===== src/rtl/dedicated_processor_counter_gen_if.sv =====
// Bundle of the control and result signals of dedicated_processor_counter_gen.
//   master : drives start/mode/limit/step/pause, observes out/busy/done/ovf
//   slave  : the counter itself
//   start  1      launch a run (honoured in IDLE or DONE)
//   mode   2      00 up, 01 down, 10 sum, 11 up
//   limit  WIDTH  terminal value, or N for the sum job
//   step   WIDTH  increment/decrement for up/down (0 behaves as 1)
//   pause  1      freezes a run in progress while high
//   out    WIDTH  registered count or accumulator
//   busy   1      run in progress
//   done   1      one-cycle completion pulse
//   ovf    1      sticky sum wrap flag
interface dedicated_processor_counter_gen_if #(
  parameter int WIDTH = 8
);
  logic             start;
  logic [1:0]       mode;
  logic [WIDTH-1:0] limit;
  logic [WIDTH-1:0] step;
  logic             pause;
  logic [WIDTH-1:0] out;
  logic             busy;
  logic             done;
  logic             ovf;

  modport master (
    output start, mode, limit, step, pause,
    input  out, busy, done, ovf
  );

  modport slave (
    input  start, mode, limit, step, pause,
    output out, busy, done, ovf
  );
endinterface


===== src/rtl/dedicated_processor_counter_gen.sv =====
// Programmable counter built as a small control FSM plus datapath.
// Each run counts up, counts down, or accumulates 1+2+..+N, with a
// programmable step, a pause input, a one-cycle done pulse and a sticky
// overflow flag for the sum job. With FREE_RUN=1 a finished run reloads
// itself from the latched settings, turning the block into a plain
// repeating counter.
// Ports:
//   clk  in  system clock, everything on the rising edge
//   rst  in  synchronous active-high reset, aborts any run
//   bus  slave modport of dedicated_processor_counter_gen_if
module dedicated_processor_counter_gen #(
  parameter int WIDTH    = 8,
  parameter bit FREE_RUN = 1'b0
) (
  input  logic                               clk,
  input  logic                               rst,
  dedicated_processor_counter_gen_if.slave   bus
);

  typedef enum logic [1:0] {
    S_IDLE = 2'd0,
    S_RUN  = 2'd1,
    S_DONE = 2'd2
  } state_e;

  localparam logic [1:0] MODE_DOWN = 2'b01;
  localparam logic [1:0] MODE_SUM  = 2'b10;
  localparam logic [WIDTH-1:0] ONE = {{(WIDTH-1){1'b0}}, 1'b1};

  state_e           state_q, state_d;
  logic [WIDTH-1:0] out_q, out_d;
  logic [WIDTH-1:0] idx_q, idx_d;
  logic [1:0]       mode_q, mode_d;
  logic [WIDTH-1:0] limit_q, limit_d;
  logic [WIDTH-1:0] step_q, step_d;
  logic             ovf_q, ovf_d;

  logic [WIDTH:0]   up_sum;
  logic [WIDTH:0]   acc_sum;
  logic [WIDTH-1:0] idx_inc;
  logic             load;
  logic [1:0]       load_mode;
  logic [WIDTH-1:0] load_limit;

  // State and datapath registers. Reset puts the block back in IDLE with a
  // cleared result, whatever it was doing.
  always_ff @(posedge clk) begin
    if (rst) begin
      state_q <= S_IDLE;
      out_q   <= '0;
      idx_q   <= '0;
      mode_q  <= '0;
      limit_q <= '0;
      step_q  <= '0;
      ovf_q   <= 1'b0;
    end else begin
      state_q <= state_d;
      out_q   <= out_d;
      idx_q   <= idx_d;
      mode_q  <= mode_d;
      limit_q <= limit_d;
      step_q  <= step_d;
      ovf_q   <= ovf_d;
    end
  end

  // Next-state and datapath update. A "load" starts a run, either from the
  // inputs (start) or from the latched settings (free-run reload); the
  // shared tail below sets the initial value and skips RUN for limit==0.
  // The edge that writes the final value also enters DONE, so done and
  // the final out appear together.
  always_comb begin
    state_d    = state_q;
    out_d      = out_q;
    idx_d      = idx_q;
    mode_d     = mode_q;
    limit_d    = limit_q;
    step_d     = step_q;
    ovf_d      = ovf_q;
    load       = 1'b0;
    load_mode  = mode_q;
    load_limit = limit_q;

    up_sum  = {1'b0, out_q} + {1'b0, step_q};
    acc_sum = {1'b0, out_q} + {1'b0, idx_q} + {1'b0, ONE};
    idx_inc = idx_q + ONE;

    case (state_q)
      S_IDLE: begin
        if (bus.start) begin
          load       = 1'b1;
          load_mode  = bus.mode;
          load_limit = bus.limit;
          mode_d     = bus.mode;
          limit_d    = bus.limit;
          step_d     = (bus.step == '0) ? ONE : bus.step;
          ovf_d      = 1'b0;
        end
      end
      S_RUN: begin
        if (!bus.pause) begin
          if (mode_q == MODE_SUM) begin
            idx_d = idx_inc;
            out_d = acc_sum[WIDTH-1:0];
            ovf_d = ovf_q | acc_sum[WIDTH];
            if (idx_inc == limit_q) state_d = S_DONE;
          end else if (mode_q == MODE_DOWN) begin
            if (out_q <= step_q) begin
              out_d   = '0;
              state_d = S_DONE;
            end else begin
              out_d = out_q - step_q;
            end
          end else begin
            // up, and the reserved mode which behaves as up; the extra
            // sum bit keeps a wrap from looking like a small value
            if (up_sum >= {1'b0, limit_q}) begin
              out_d   = limit_q;
              state_d = S_DONE;
            end else begin
              out_d = up_sum[WIDTH-1:0];
            end
          end
        end
      end
      S_DONE: begin
        if (FREE_RUN) begin
          load = 1'b1;
        end else if (bus.start) begin
          load       = 1'b1;
          load_mode  = bus.mode;
          load_limit = bus.limit;
          mode_d     = bus.mode;
          limit_d    = bus.limit;
          step_d     = (bus.step == '0) ? ONE : bus.step;
          ovf_d      = 1'b0;
        end else begin
          state_d = S_IDLE;
        end
      end
      default: state_d = S_IDLE;
    endcase

    if (load) begin
      out_d   = (load_mode == MODE_DOWN) ? load_limit : '0;
      idx_d   = '0;
      state_d = (load_limit == '0) ? S_DONE : S_RUN;
    end
  end

  // Outputs come straight from registers or from a decode of the state,
  // so nothing on the input side reaches them combinationally.
  always_comb begin
    bus.out  = out_q;
    bus.ovf  = ovf_q;
    bus.busy = (state_q == S_RUN);
    bus.done = (state_q == S_DONE);
  end

endmodule


===== src/flat_wrapper.sv =====
// flat-port wrapper written by rule: the top's interface ports become plain ports
module dedicated_processor_counter_gen_flat 
#(
  parameter int WIDTH    = 8,
  parameter bit FREE_RUN = 1'b0
)
  (clk, rst, bus_start, bus_mode, bus_limit, bus_step, bus_pause, bus_out, bus_busy, bus_done, bus_ovf);
  dedicated_processor_counter_gen_if #(.WIDTH(WIDTH)) bus_i ();
  input  logic clk;
  input  logic rst;
  input wire logic [$bits(bus_i.start)-1:0] bus_start;
  input wire logic [$bits(bus_i.mode)-1:0] bus_mode;
  input wire logic [$bits(bus_i.limit)-1:0] bus_limit;
  input wire logic [$bits(bus_i.step)-1:0] bus_step;
  input wire logic [$bits(bus_i.pause)-1:0] bus_pause;
  output wire logic [$bits(bus_i.out)-1:0] bus_out;
  output wire logic [$bits(bus_i.busy)-1:0] bus_busy;
  output wire logic [$bits(bus_i.done)-1:0] bus_done;
  output wire logic [$bits(bus_i.ovf)-1:0] bus_ovf;
  assign bus_i.start = bus_start;
  assign bus_i.mode = bus_mode;
  assign bus_i.limit = bus_limit;
  assign bus_i.step = bus_step;
  assign bus_i.pause = bus_pause;
  assign bus_out = bus_i.out;
  assign bus_busy = bus_i.busy;
  assign bus_done = bus_i.done;
  assign bus_ovf = bus_i.ovf;
  dedicated_processor_counter_gen #(.WIDTH(WIDTH), .FREE_RUN(FREE_RUN)) u_core (.clk(clk), .rst(rst), .bus(bus_i));
endmodule

===== config.mk =====
export PLATFORM = asap7
export DESIGN_NAME = dedicated_processor_counter_gen_flat
export DESIGN_NICKNAME = d
export VERILOG_FILES = /design/src/rtl/dedicated_processor_counter_gen_if.sv /design/src/rtl/dedicated_processor_counter_gen.sv /design/src/flat_wrapper.sv
export SDC_FILE = /design/constraint.sdc
export NUM_CORES = 1
export LEC_CHECK = 0
export ABC_AREA = 0
export BUFFER_PORTS_ARGS = -buffer_cell BUFx2_ASAP7_75t_R
export CAP_MARGIN = 20
export CORE_MARGIN = 3
export CORE_UTILIZATION = 52
export CORNER = WC
export CTS_CLUSTER_SIZE = 30
export DETAILED_ROUTE_END_ITERATION = 10
export PLACE_DENSITY_LB_ADDON = 0.3
export SYNTH_ARGS = -nofsm -noshare
export SYNTH_HDL_FRONTEND = slang
export SYNTH_SLANG_ARGS = --single-unit

===== constraint.sdc =====
# times in ps, capacitances in fF
create_clock -name clk -period 690 [get_ports clk]
set_input_delay 34.5 -clock clk [delete_from_list [all_inputs] [get_ports clk]]
set_output_delay 34.5 -clock clk [all_outputs]
set_load 5 [all_outputs]

* Word level (Yosys, flattened, before mapping) *
Index checks and enable logic that the tools add are counted.
W data, S select, Z words.

word-level totals
  flip-flop bits (word level) = 37
  bits of input ports = 22
  output and inout bits = 11
  logic and storage cells = 73

cells by class
  $add $sub $neg = 5
  magnitude comparators = 2
  equality and inequality tests = 16
  muxes and demuxes = 29
  bitwise gates (word level) = 2
  reductions and logical operators = 12

operator list
  kind                   count
  $mux W8                11
  $mux W2                11
  $add A8 B8 Y9          2
  $logic_not A8 Y1       2
  $add A9 B1 Y9 const B  1
  $ge A9 B8 Y1           1
  $add A8 B1 Y8 const B  1
  $eq A8 B8 Y1           1
  $le A8 B8 Y1           1
  $ne A2 B1 Y1 const B   4
  $sub A8 B8 Y8          1
  $eq A2 B1 Y1 const B   3
  $ne A3 B2 Y1 const B   2
  $pmux W2 S3            1
  $reduce_and A6 Y1      1
  $mux W1                5
  $ne A5 B1 Y1 const B   1
  $ne A5 B3 Y1 const B   1
  $eq A2 B2 Y1 const B   2
  $ne A4 B3 Y1 const B   1
  $reduce_and A2 Y1      2
  $reduce_and A4 Y1      1
  $reduce_bool A2 Y1     2
  $reduce_or A2 Y1       2
  6 further kinds        6

* Depth between registers and ports, before layout *
Gate-level depths: netlist of the first run.

  depth in word-level cells = 8
  gate-level depth with buffers = 18

* Least setup slack after synthesis of the first run *
OpenSTA, ideal clock, no wires.

  path type = reg2reg
  start = reg u_core.out_q[1], in the netlist u_core.bus.out[1]
  end = reg u_core.out_q[7], in the netlist u_core.bus.out[7]
  setup time = 30.0 ps
  arrival = 748.9 ps
  slack = -88.9 ps
  stages on the path, launching flop included = 18
  path buffers = 0
  path through = DFFHQNx1 INVx1 FAx1 INVx1 FAx1 INVx1 FAx1 INVx1 FAx1 INVx1 FAx1 INVx1 FAx1 XNOR2x2 XNOR2x2 AO21x1 AO221x1 AOI21x1

on the way
  cells in the longest elaborated chain, start to end = 8
  elaborated cells on any way between the ends = 13

RTL lines
  item                    line                                    RTL
  from (decl)             dedicated_processor_counter_gen.sv:31   logic [WIDTH-1:0] out_q, out_d;
  from (signal assigned)  dedicated_processor_counter_gen.sv:58   out_q <= out_d;
  $add A8 B8 Y9           dedicated_processor_counter_gen.sv:84   up_sum = {1'b0, out_q} + {1'b0, step_q};
  $ge A9 B8 Y1            dedicated_processor_counter_gen.sv:117  if (up_sum >= {1'b0, limit_q}) begin
  $mux W8                 dedicated_processor_counter_gen.sv:117
  $mux W8                 dedicated_processor_counter_gen.sv:107  end else if (mode_q == MODE_DOWN) begin
  $mux W8 *               dedicated_processor_counter_gen.sv:102  if (mode_q == MODE_SUM) begin
  $mux W8 *               dedicated_processor_counter_gen.sv:101  if (!bus.pause) begin
  $mux W8 *               dedicated_processor_counter_gen.sv:88   case (state_q)
  $mux W8 *               dedicated_processor_counter_gen.sv:144  if (load) begin

Every way passes the cells marked *; elsewhere a longest branch is shown, timed or not. The select of a mux whose other input is x is not followed.
A chain may end at the register's enable or synchronous reset.

* Final worst setup path of the first run *
Same ends and word-level chain as after synthesis.

==> summary.md, run 1 <==
| Metric | Value |
|---|---|
| Syn. warnings | 1 |
| CP delay by family, top | adder cells |
| Vias per inst | ~7.5 |
| Reg power frac | 0.295 |
| Count of cell types in the netlist | 38 |
| Post-Route WL | roughly 1200 µm |
| Yosys top cell by area | DFFHQNx1 |
| Pwr dens | 3950 mW/mm² |
| Largest net degree at the start of global routing | 31 |
| Part of the cycle the worst path needs | 1.01 |
| Worst Tran Pin Value | 215 ps |
| Internal power | about 0.13 mW |
| Final hold slack | 4.88 ps |
| Starting Density | 0.541 |
| # Max-Cap Violations | 0 |
| Critical Path Sink Type | flop |
| CP most frequent cell | FAx1 |
| Count of endpoints failing setup in the final report | 1 |
| CTS sink cnt | 37 |
| Worst endpoint required time | between 700 and 800 ps |
| Hold Path Class | input pin to flop |
| Top FF cell, synth | DFFHQNx1 |
| Share of cells above drive strength 1 | 0.450 |
| CP Launch Type | flop |
| Die area | 258 µm² |
| CTS Buf Count | 5 |
| CTS Root Cell | BUFx2 |
| Combinational power share | 0.585 |
| Die Width | 16.1 µm |
| Status | complete, but fails checks |
| Sequential fraction of the synthesis area | 0.204 |
| H-tree depth | 2 |
| Area grow syn2layout | 7.26% |
| DRT iter0 DRCs | 126 |
| First-pass GRT wire length | 1900 µm |
| Synth area leaders | DFFHQNx1 20%, OA211x2 7.1%, XNOR2x2 6.1% |
| Clk pin slew, worst setup/hold paths | between 60 and 70 ps |
| CP Class | flop to flop |
| Endpoints failing hold | 0 |
| # diodes | 0 |
| Final HPWL DP | 958 µm |
| Max transition margin | 0.327 |
| Critical path's largest stage delay | 102 ps |
| Drt pass-1 iters | 4 |
| Core area | between 90 and 100 µm² |
| ANT nets after route | 0 |
| GP Congestion | 0.574 |
| Switching power total | around 0.091 mW |
| I/O Buffers | 32 |
| DRC Markers | 0 |
| Die Y | approximately 16 µm |
| Mean Syn Cell Area | 0.121 µm² |
| Final min period | 700 ps |
| Vias | 4011 |
| GRT Util Overall | 0.0555 |
| Clock Path Buffers | 2 |
| RSZ-0062 raised after global routing | yes |
| Io pins | 33 |
| Clk Latency, worst-skew pair | 84 ps |
| Switch share | 0.409 |
| Row Count | 36 |
| Post-Syn Nets | 469 |
| VDD IR max | approximately 1.1 mV |
| Synth Instances | about 440 |
| Cell breakdown of the critical path | INVx3 -> FAx1 -> INVx1 -> FAx1 -> INVx1 -> FAx1 -> INVx1 -> FAx1 -> INVx1 -> FAx1 -> INVx1 -> FAx1 -> XNOR2x2 -> XNOR2x2 -> AO21x1 -> AO221x1 -> AOI21x1 |
| Wire per inst | 2.25 µm |
| Critical path fanouts, max | 2 |
| Failing checks | negative setup slack |
| Cell Count, Final, Fillers Out | between 500 and 600 |
| Yosys reg bits | 37 |
| Crit path DAT | 761 ps |
| Vias in the first global route | ~3700 |
| FFs w/ async S/R, synth | 0 |
| Yosys top cell area share | 0.204 |
| Slowest CP cell | DFFHQNx1 |
| Max Freq | 1.43 GHz |
| Synth Cell Area | between 50 and 60 µm² |
| Proportion of power drawn by the clock network | 0.120 |
| CP Buf/Inv Count | 6 |
| Max Slew Vio Count | 0 |
| Final nets | 493 |
| Leakage | 642 nW |
| CTS tree | done |
| Final Util | 0.580 |
| Worst clock skew | 9.83 ps |
| PnR worst setup slack | -9.70 ps |
| Post-Place Cells | 507 |
| Global route overflow | 0 |
| Filler Cells Inserted | approximately 520 |
==> layer usage <==
metal | wire, µm | vias up | GRT usage | part of all wire
M7 | 0 | - | 0 | 0
M6 | 0 | 0 | 0 | 0
M5 | 30 | 0 | 0.0117 | 0.025
M4 | 161 | 25 | 0.0236 | 0.13
M3 | 585 | 248 | 0.114 | 0.49
M2 | 423 | 2215 | 0.118 | 0.35
M1 | - | 1523 | - | -
==> power groups by stage <==
stage	clock (mW)	combinational, mW	sequential [mW]
after floorplan	0	0.116	0.0645
after global routing	0.0284	0.137	0.0666
after detailed placement	0	0.128	0.0680
final	0.0268	0.131	0.0660
after CTS	0.0269	0.130	0.0659
after global placement	0	0.128	0.0679
==> cell type report <==
| type | count | area, µm² | area share |
|---|---|---|---|
| flip-flops and latches | 37 | 10.8 | 0.191 |
| inverters | 46 | 2.04 | 0.0360 |
| repair buffers | 65 | 4.77 | 0.0842 |
| well taps | 72 | 2.10 | 0.0371 |
| multi-input cells | 306 | 36.3 | 0.641 |
| clock buffers | 6 | 0.437 | 0.00772 |
| clock inverters | 2 | 0.175 | 0.00309 |
==> flip-flops by register name (all words and copies together) (netlist names) <==
| register | flops |
|---|---|
| u_core.bus.out | 8 |
| u_core.bus.ovf | 1 |
| u_core.idx_q | 8 |
| u_core.limit_q | 8 |
| u_core.mode_q | 2 |
| u_core.state_q | 2 |
| u_core.step_q | 8 |
==> final timing paths <==
check,endpoint,cells past startpoint,from,slack [ps]
hold reg to reg,u_core.bus.ovf,1,u_core.bus.ovf,91
hold / removal,u_core.step_q[0],4,bus_step[1],5
setup reg to reg,u_core.bus.out[7],17,u_core.bus.out[1],-10
setup / recovery,u_core.bus.out[7],17,u_core.bus.out[1],-10
==> cells by family (layout without fill, tap and decap cells) <==
logic type	after synthesis	in the layout	synth area share
AO/OA/AOI/OAI	126	126	0.304
AND/OR/NAND/NOR	125	125	0.213
buffers and inverters	94	119	0.108
flip-flops	37	37	0.204
XOR/XNOR	36	36	0.110
adder cells (fa/ha/maj)	19	19	0.0610
==> placed cells by master (no fill, tap or decap), types with 10 or more instances in the layout <==
cell type | synthesis | routed
XNOR2x2 | 20 | 20
AO21x1 | 24 | 24
AO22x1 | 14 | 14
AND3x1 | 14 | 14
OA211x2 | 32 | 32
DFFHQNx1 | 37 | 37
AOI211x1 | 10 | 10
FAx1 | 10 | 10
NAND2x1 | 32 | 32
INVx1 | 46 | 45
NOR2x1 | 13 | 13
AND2x2 | 27 | 27
OR3x1 | 14 | 14
OR2x2 | 13 | 13
BUFx2 | 43 | 69
XOR2x2 | 13 | 13
==> worst min-delay path: stages <==
cell and delay, ps:
BUFx2 21, OR4x1 21, AO221x1 33, INVx1 11
==> metrics by stage <==
stage          total power [mW]  cell area [µm²]  setup TNS (ps)  worst slack [ps]
3_3_place_gp              0.196             54.6               0              7.43
3_5_place_dp              0.196             54.6           -2.13             -2.13
6_report                  0.224             56.6           -9.70             -9.70
2_1_floorplan             0.181             52.8           -55.4             -55.4
5_1_grt                   0.232             56.6           -66.5             -54.5
4_1_cts                   0.223             56.5           -15.5             -15.5
==> cell usage after synthesis, types with 2 or more instances <==
library cell,number
OR5x1,4
AO221x1,7
BUFx3,3
AND4x1,2
NOR2x1,13
FAx1,10
AOI211x1,10
AND2x2,27
OAI21x1,8
DFFHQNx1,37
AND3x1,14
OR3x1,14
BUFx2,43
OA211x2,32
XNOR2x1,3
AO211x2,5
XOR2x2,13
OA21x2,5
INVx1,46
BUFx6f,2
MAJx2,9
AO22x1,14
OR4x1,4
AO21x1,24
OR2x2,13
AOI21x1,5
AO21x2,6
NAND2x1,32
AOI221x1,4
XNOR2x2,20
==> what timing repair did <==
action,CTS,global route
endpoints found under the setup margin,1,10
pin swaps,0,1
resized for setup,0,1
setup buffers,2,1
gates cloned,0,0
hold endpoints to repair,17,0
hold buffers,16,0
No activity file was read; power rests on OpenSTA's default activity.
==> run 2: changes to the inputs <==
- TNS_END_PERCENT: default -> 5
==> run 2 against run 1 <==
  * The flow still finishes with violations (negative setup slack)
  * Routed wire length grew 0.75%
  * Maximum frequency shrank 0.40%
  * Worst hold slack lost 0.23 ps
  * Combinational power is essentially flat
  * Final area shrank 0.13%
  * Sequential cell count is the same
==> summary.md, run 2 (synthesis results as in run 1) <==
| Metric | Value |
|---|---|
| Reg-to-reg slack, setup | -13 ps (was -10 ps) |
| H-tree depth | 2 (unchanged) |
| CTS sink cnt | 37 (unchanged) |
| Hold Path Class | input pin to flop (unchanged) |
| Max Freq | 1.42 GHz (was 1.43 GHz) |
| VDD IR max | 1.09 mV (was 1.10 mV) |
| Clk Latency, worst-skew pair | 84 ps (about the same) |
| Drt pass-1 iters | 4 (unchanged) |
| CP Class | flop to flop (unchanged) |
| Final HPWL DP | 958 µm (unchanged) |
| Clk pin slew, worst setup/hold paths | 63 ps (was 64 ps) |
| Vias in the first global route | 3723 (unchanged) |
| Share of cells above drive strength 1 | 0.449 (was 0.450) |
| # Max-Cap Violations | 0 (unchanged) |
| # diodes | 0 (unchanged) |
| RSZ-0062 raised after global routing | yes (unchanged) |
| Setup total negative slack | -12.5 ps (was -9.70 ps) |
| Die Y | 16.1 µm (unchanged) |
| Clock Path Buffers | 2 (unchanged) |
| Leakage | 640 nW (was 642 nW) |
| Wire per inst | 2.27 µm (was 2.25 µm) |
| Worst endpoint required time | 752 ps (was 751 ps) |
| CTS Root Cell | BUFx2 (unchanged) |
| Row Count | 36 (unchanged) |
| CP most frequent cell | FAx1 (unchanged) |
| R2R depth | 17 (unchanged) |
| Worst Tran Pin Value | 216 ps (was 215 ps) |
| CTS tree | done (unchanged) |
| Starting Density | 0.541 (unchanged) |
| Post-Route WL | 1210 µm (was 1200 µm) |
| FF/Latch Area | 10.8 µm² (unchanged) |
| Max Slew Vio Count | 0 (unchanged) |
| Filler Cells Inserted | 518 (was 516) |
| Cell breakdown of the critical path | INVx3 -> FAx1 -> INVx1 -> FAx1 -> INVx1 -> FAx1 -> INVx1 -> FAx1 -> INVx1 -> FAx1 -> INVx1 -> FAx1 -> XNOR2x2 -> XNOR2x2 -> AO21x1 -> AO221x1 -> AOI21x1 (unchanged) |
| Core area | 97.6 µm² (unchanged) |
| CP Buf/Inv Count | 6 (unchanged) |
| Failing checks | negative setup slack (unchanged) |
| CP Launch Type | flop (unchanged) |
| CP delay by family, top | adder cells (unchanged) |
| Io pins | 33 (unchanged) |
| Vias per inst | 7.57 (was 7.51) |
| Final nets | 492 (was 493) |
| Pwr Total | 0.223 mW (was 0.224 mW) |
| Status | complete, but fails checks (unchanged) |
| GP Congestion | 0.574 (unchanged) |
| Final min period | 703 ps (was 700 ps) |
| Pwr dens | 3950 mW/mm² (about the same) |
| Area grow syn2layout | 7.13% (was 7.26%) |
| Commonest non-fill, non-tap cell in the layout | BUFx2 (unchanged) |
| Global route overflow | 0 (unchanged) |
| DRT iter0 DRCs | 98 (was 126) |
| DRC Markers | 0 (unchanged) |
| Largest net degree at the start of global routing | 31 (unchanged) |
| Endpoints failing hold | 0 (unchanged) |
| Die area | 258 µm² (unchanged) |
| First-pass GRT wire length | 1900 µm (unchanged) |
| PnR worst setup slack | -12.5 ps (was -9.70 ps) |
| Most frequent cells in the layout | 68 x BUFx2, 45 x INVx1, 37 x DFFHQNx1 (was 69 x BUFx2, 45 x INVx1, 37 x DFFHQNx1) |
| Hold Path Cell Cnt | 4 (unchanged) |
| Worst clock skew | 9.95 ps (was 9.83 ps) |
| Final Util | 0.579 (was 0.580) |
| Max transition margin | 0.326 (was 0.327) |
| Die Width | 16.1 µm (unchanged) |
| Critical path fanouts, max | 2 (unchanged) |
| Crit path DAT | 764 ps (was 761 ps) |
| Critical path's largest stage delay | 102 ps (about the same) |
| CTS Buf Count | 5 (unchanged) |
| Count of endpoints failing setup in the final report | 1 (unchanged) |
| I/O Buffers | 32 (unchanged) |
| Multi-input logic area | 36.3 µm² (unchanged) |
| Crit path depth | 17 (unchanged) |
| Part of the cycle the worst path needs | 1.02 (was 1.01) |
| Vias | 4035 (was 4011) |
| Slowest CP cell | DFFHQNx1 (unchanged) |
| ANT nets after route | 0 (unchanged) |
| Critical Path Sink Type | flop (unchanged) |
| GRT Util Overall | 0.0555 (unchanged) |
run 2: tightest hold or removal path, stage by stage:
cell and delay (ps):
BUFx2 21, OR4x1 21, AO221x1 33, INVx1 11
run 2: layout make-up:
type	count	share of cell area
multi-input combinational	306	0.642
sequential	37	0.191
timing repair buffer	64	0.0830
tap	72	0.0371
inverter	46	0.0361
clock buffer	6	0.00773
clock inverter	2	0.00309
run 2: per-layer routing:
| layer | GRT usage | wire length (µm) | vias to the layer above |
|---|---|---|---|
| M1 | - | - | 1522 |
| M2 | 0.118 | 429 | 2236 |
| M3 | 0.114 | 589 | 254 |
| M4 | 0.0236 | 160 | 23 |
| M5 | 0.0117 | 30 | 0 |
| M6 | 0 | 0 | 0 |
| M7 | 0 | 0 | - |
run 2: where the power goes:
part | switching (mW) | internal [mW] | leakage [nW]
Clock | 0.0186 | 0.00824 | 8.49
Combinational | 0.0643 | 0.0657 | 531
Sequential | 0.00863 | 0.0573 | 101
Total | 0.0915 | 0.131 | 640
run 2: what timing repair did:
item | in CTS | in global routing
setup endpoints to repair | 1 | 10
endpoints found under the hold margin | 17 | 0
resized for setup | 0 | 1
setup buffers | 2 | 0
hold buffers | 16 | 0
run 2: per-stage QoR:
step                hold WS (ps)  setup WS, ps  cells  instance area (µm²)
floorplan                   71.4         -55.4    437                 52.8
global placement            90.9          7.43    507                 54.6
detailed placement          90.7         -2.13    507                 54.6
CTS                         4.54         -15.5    533                 56.5
global route                1.45         -55.0    533                 56.6
finish                      4.65         -12.5    533                 56.6
run 2: path summary, 6_finish.rpt:
path,startpoint,to
max,u_core.bus.out[1],u_core.bus.out[7]
min,bus_step[1],u_core.step_q[0]
max reg2reg,u_core.bus.out[1],u_core.bus.out[7]
min reg2reg,u_core.bus.ovf,u_core.bus.ovf
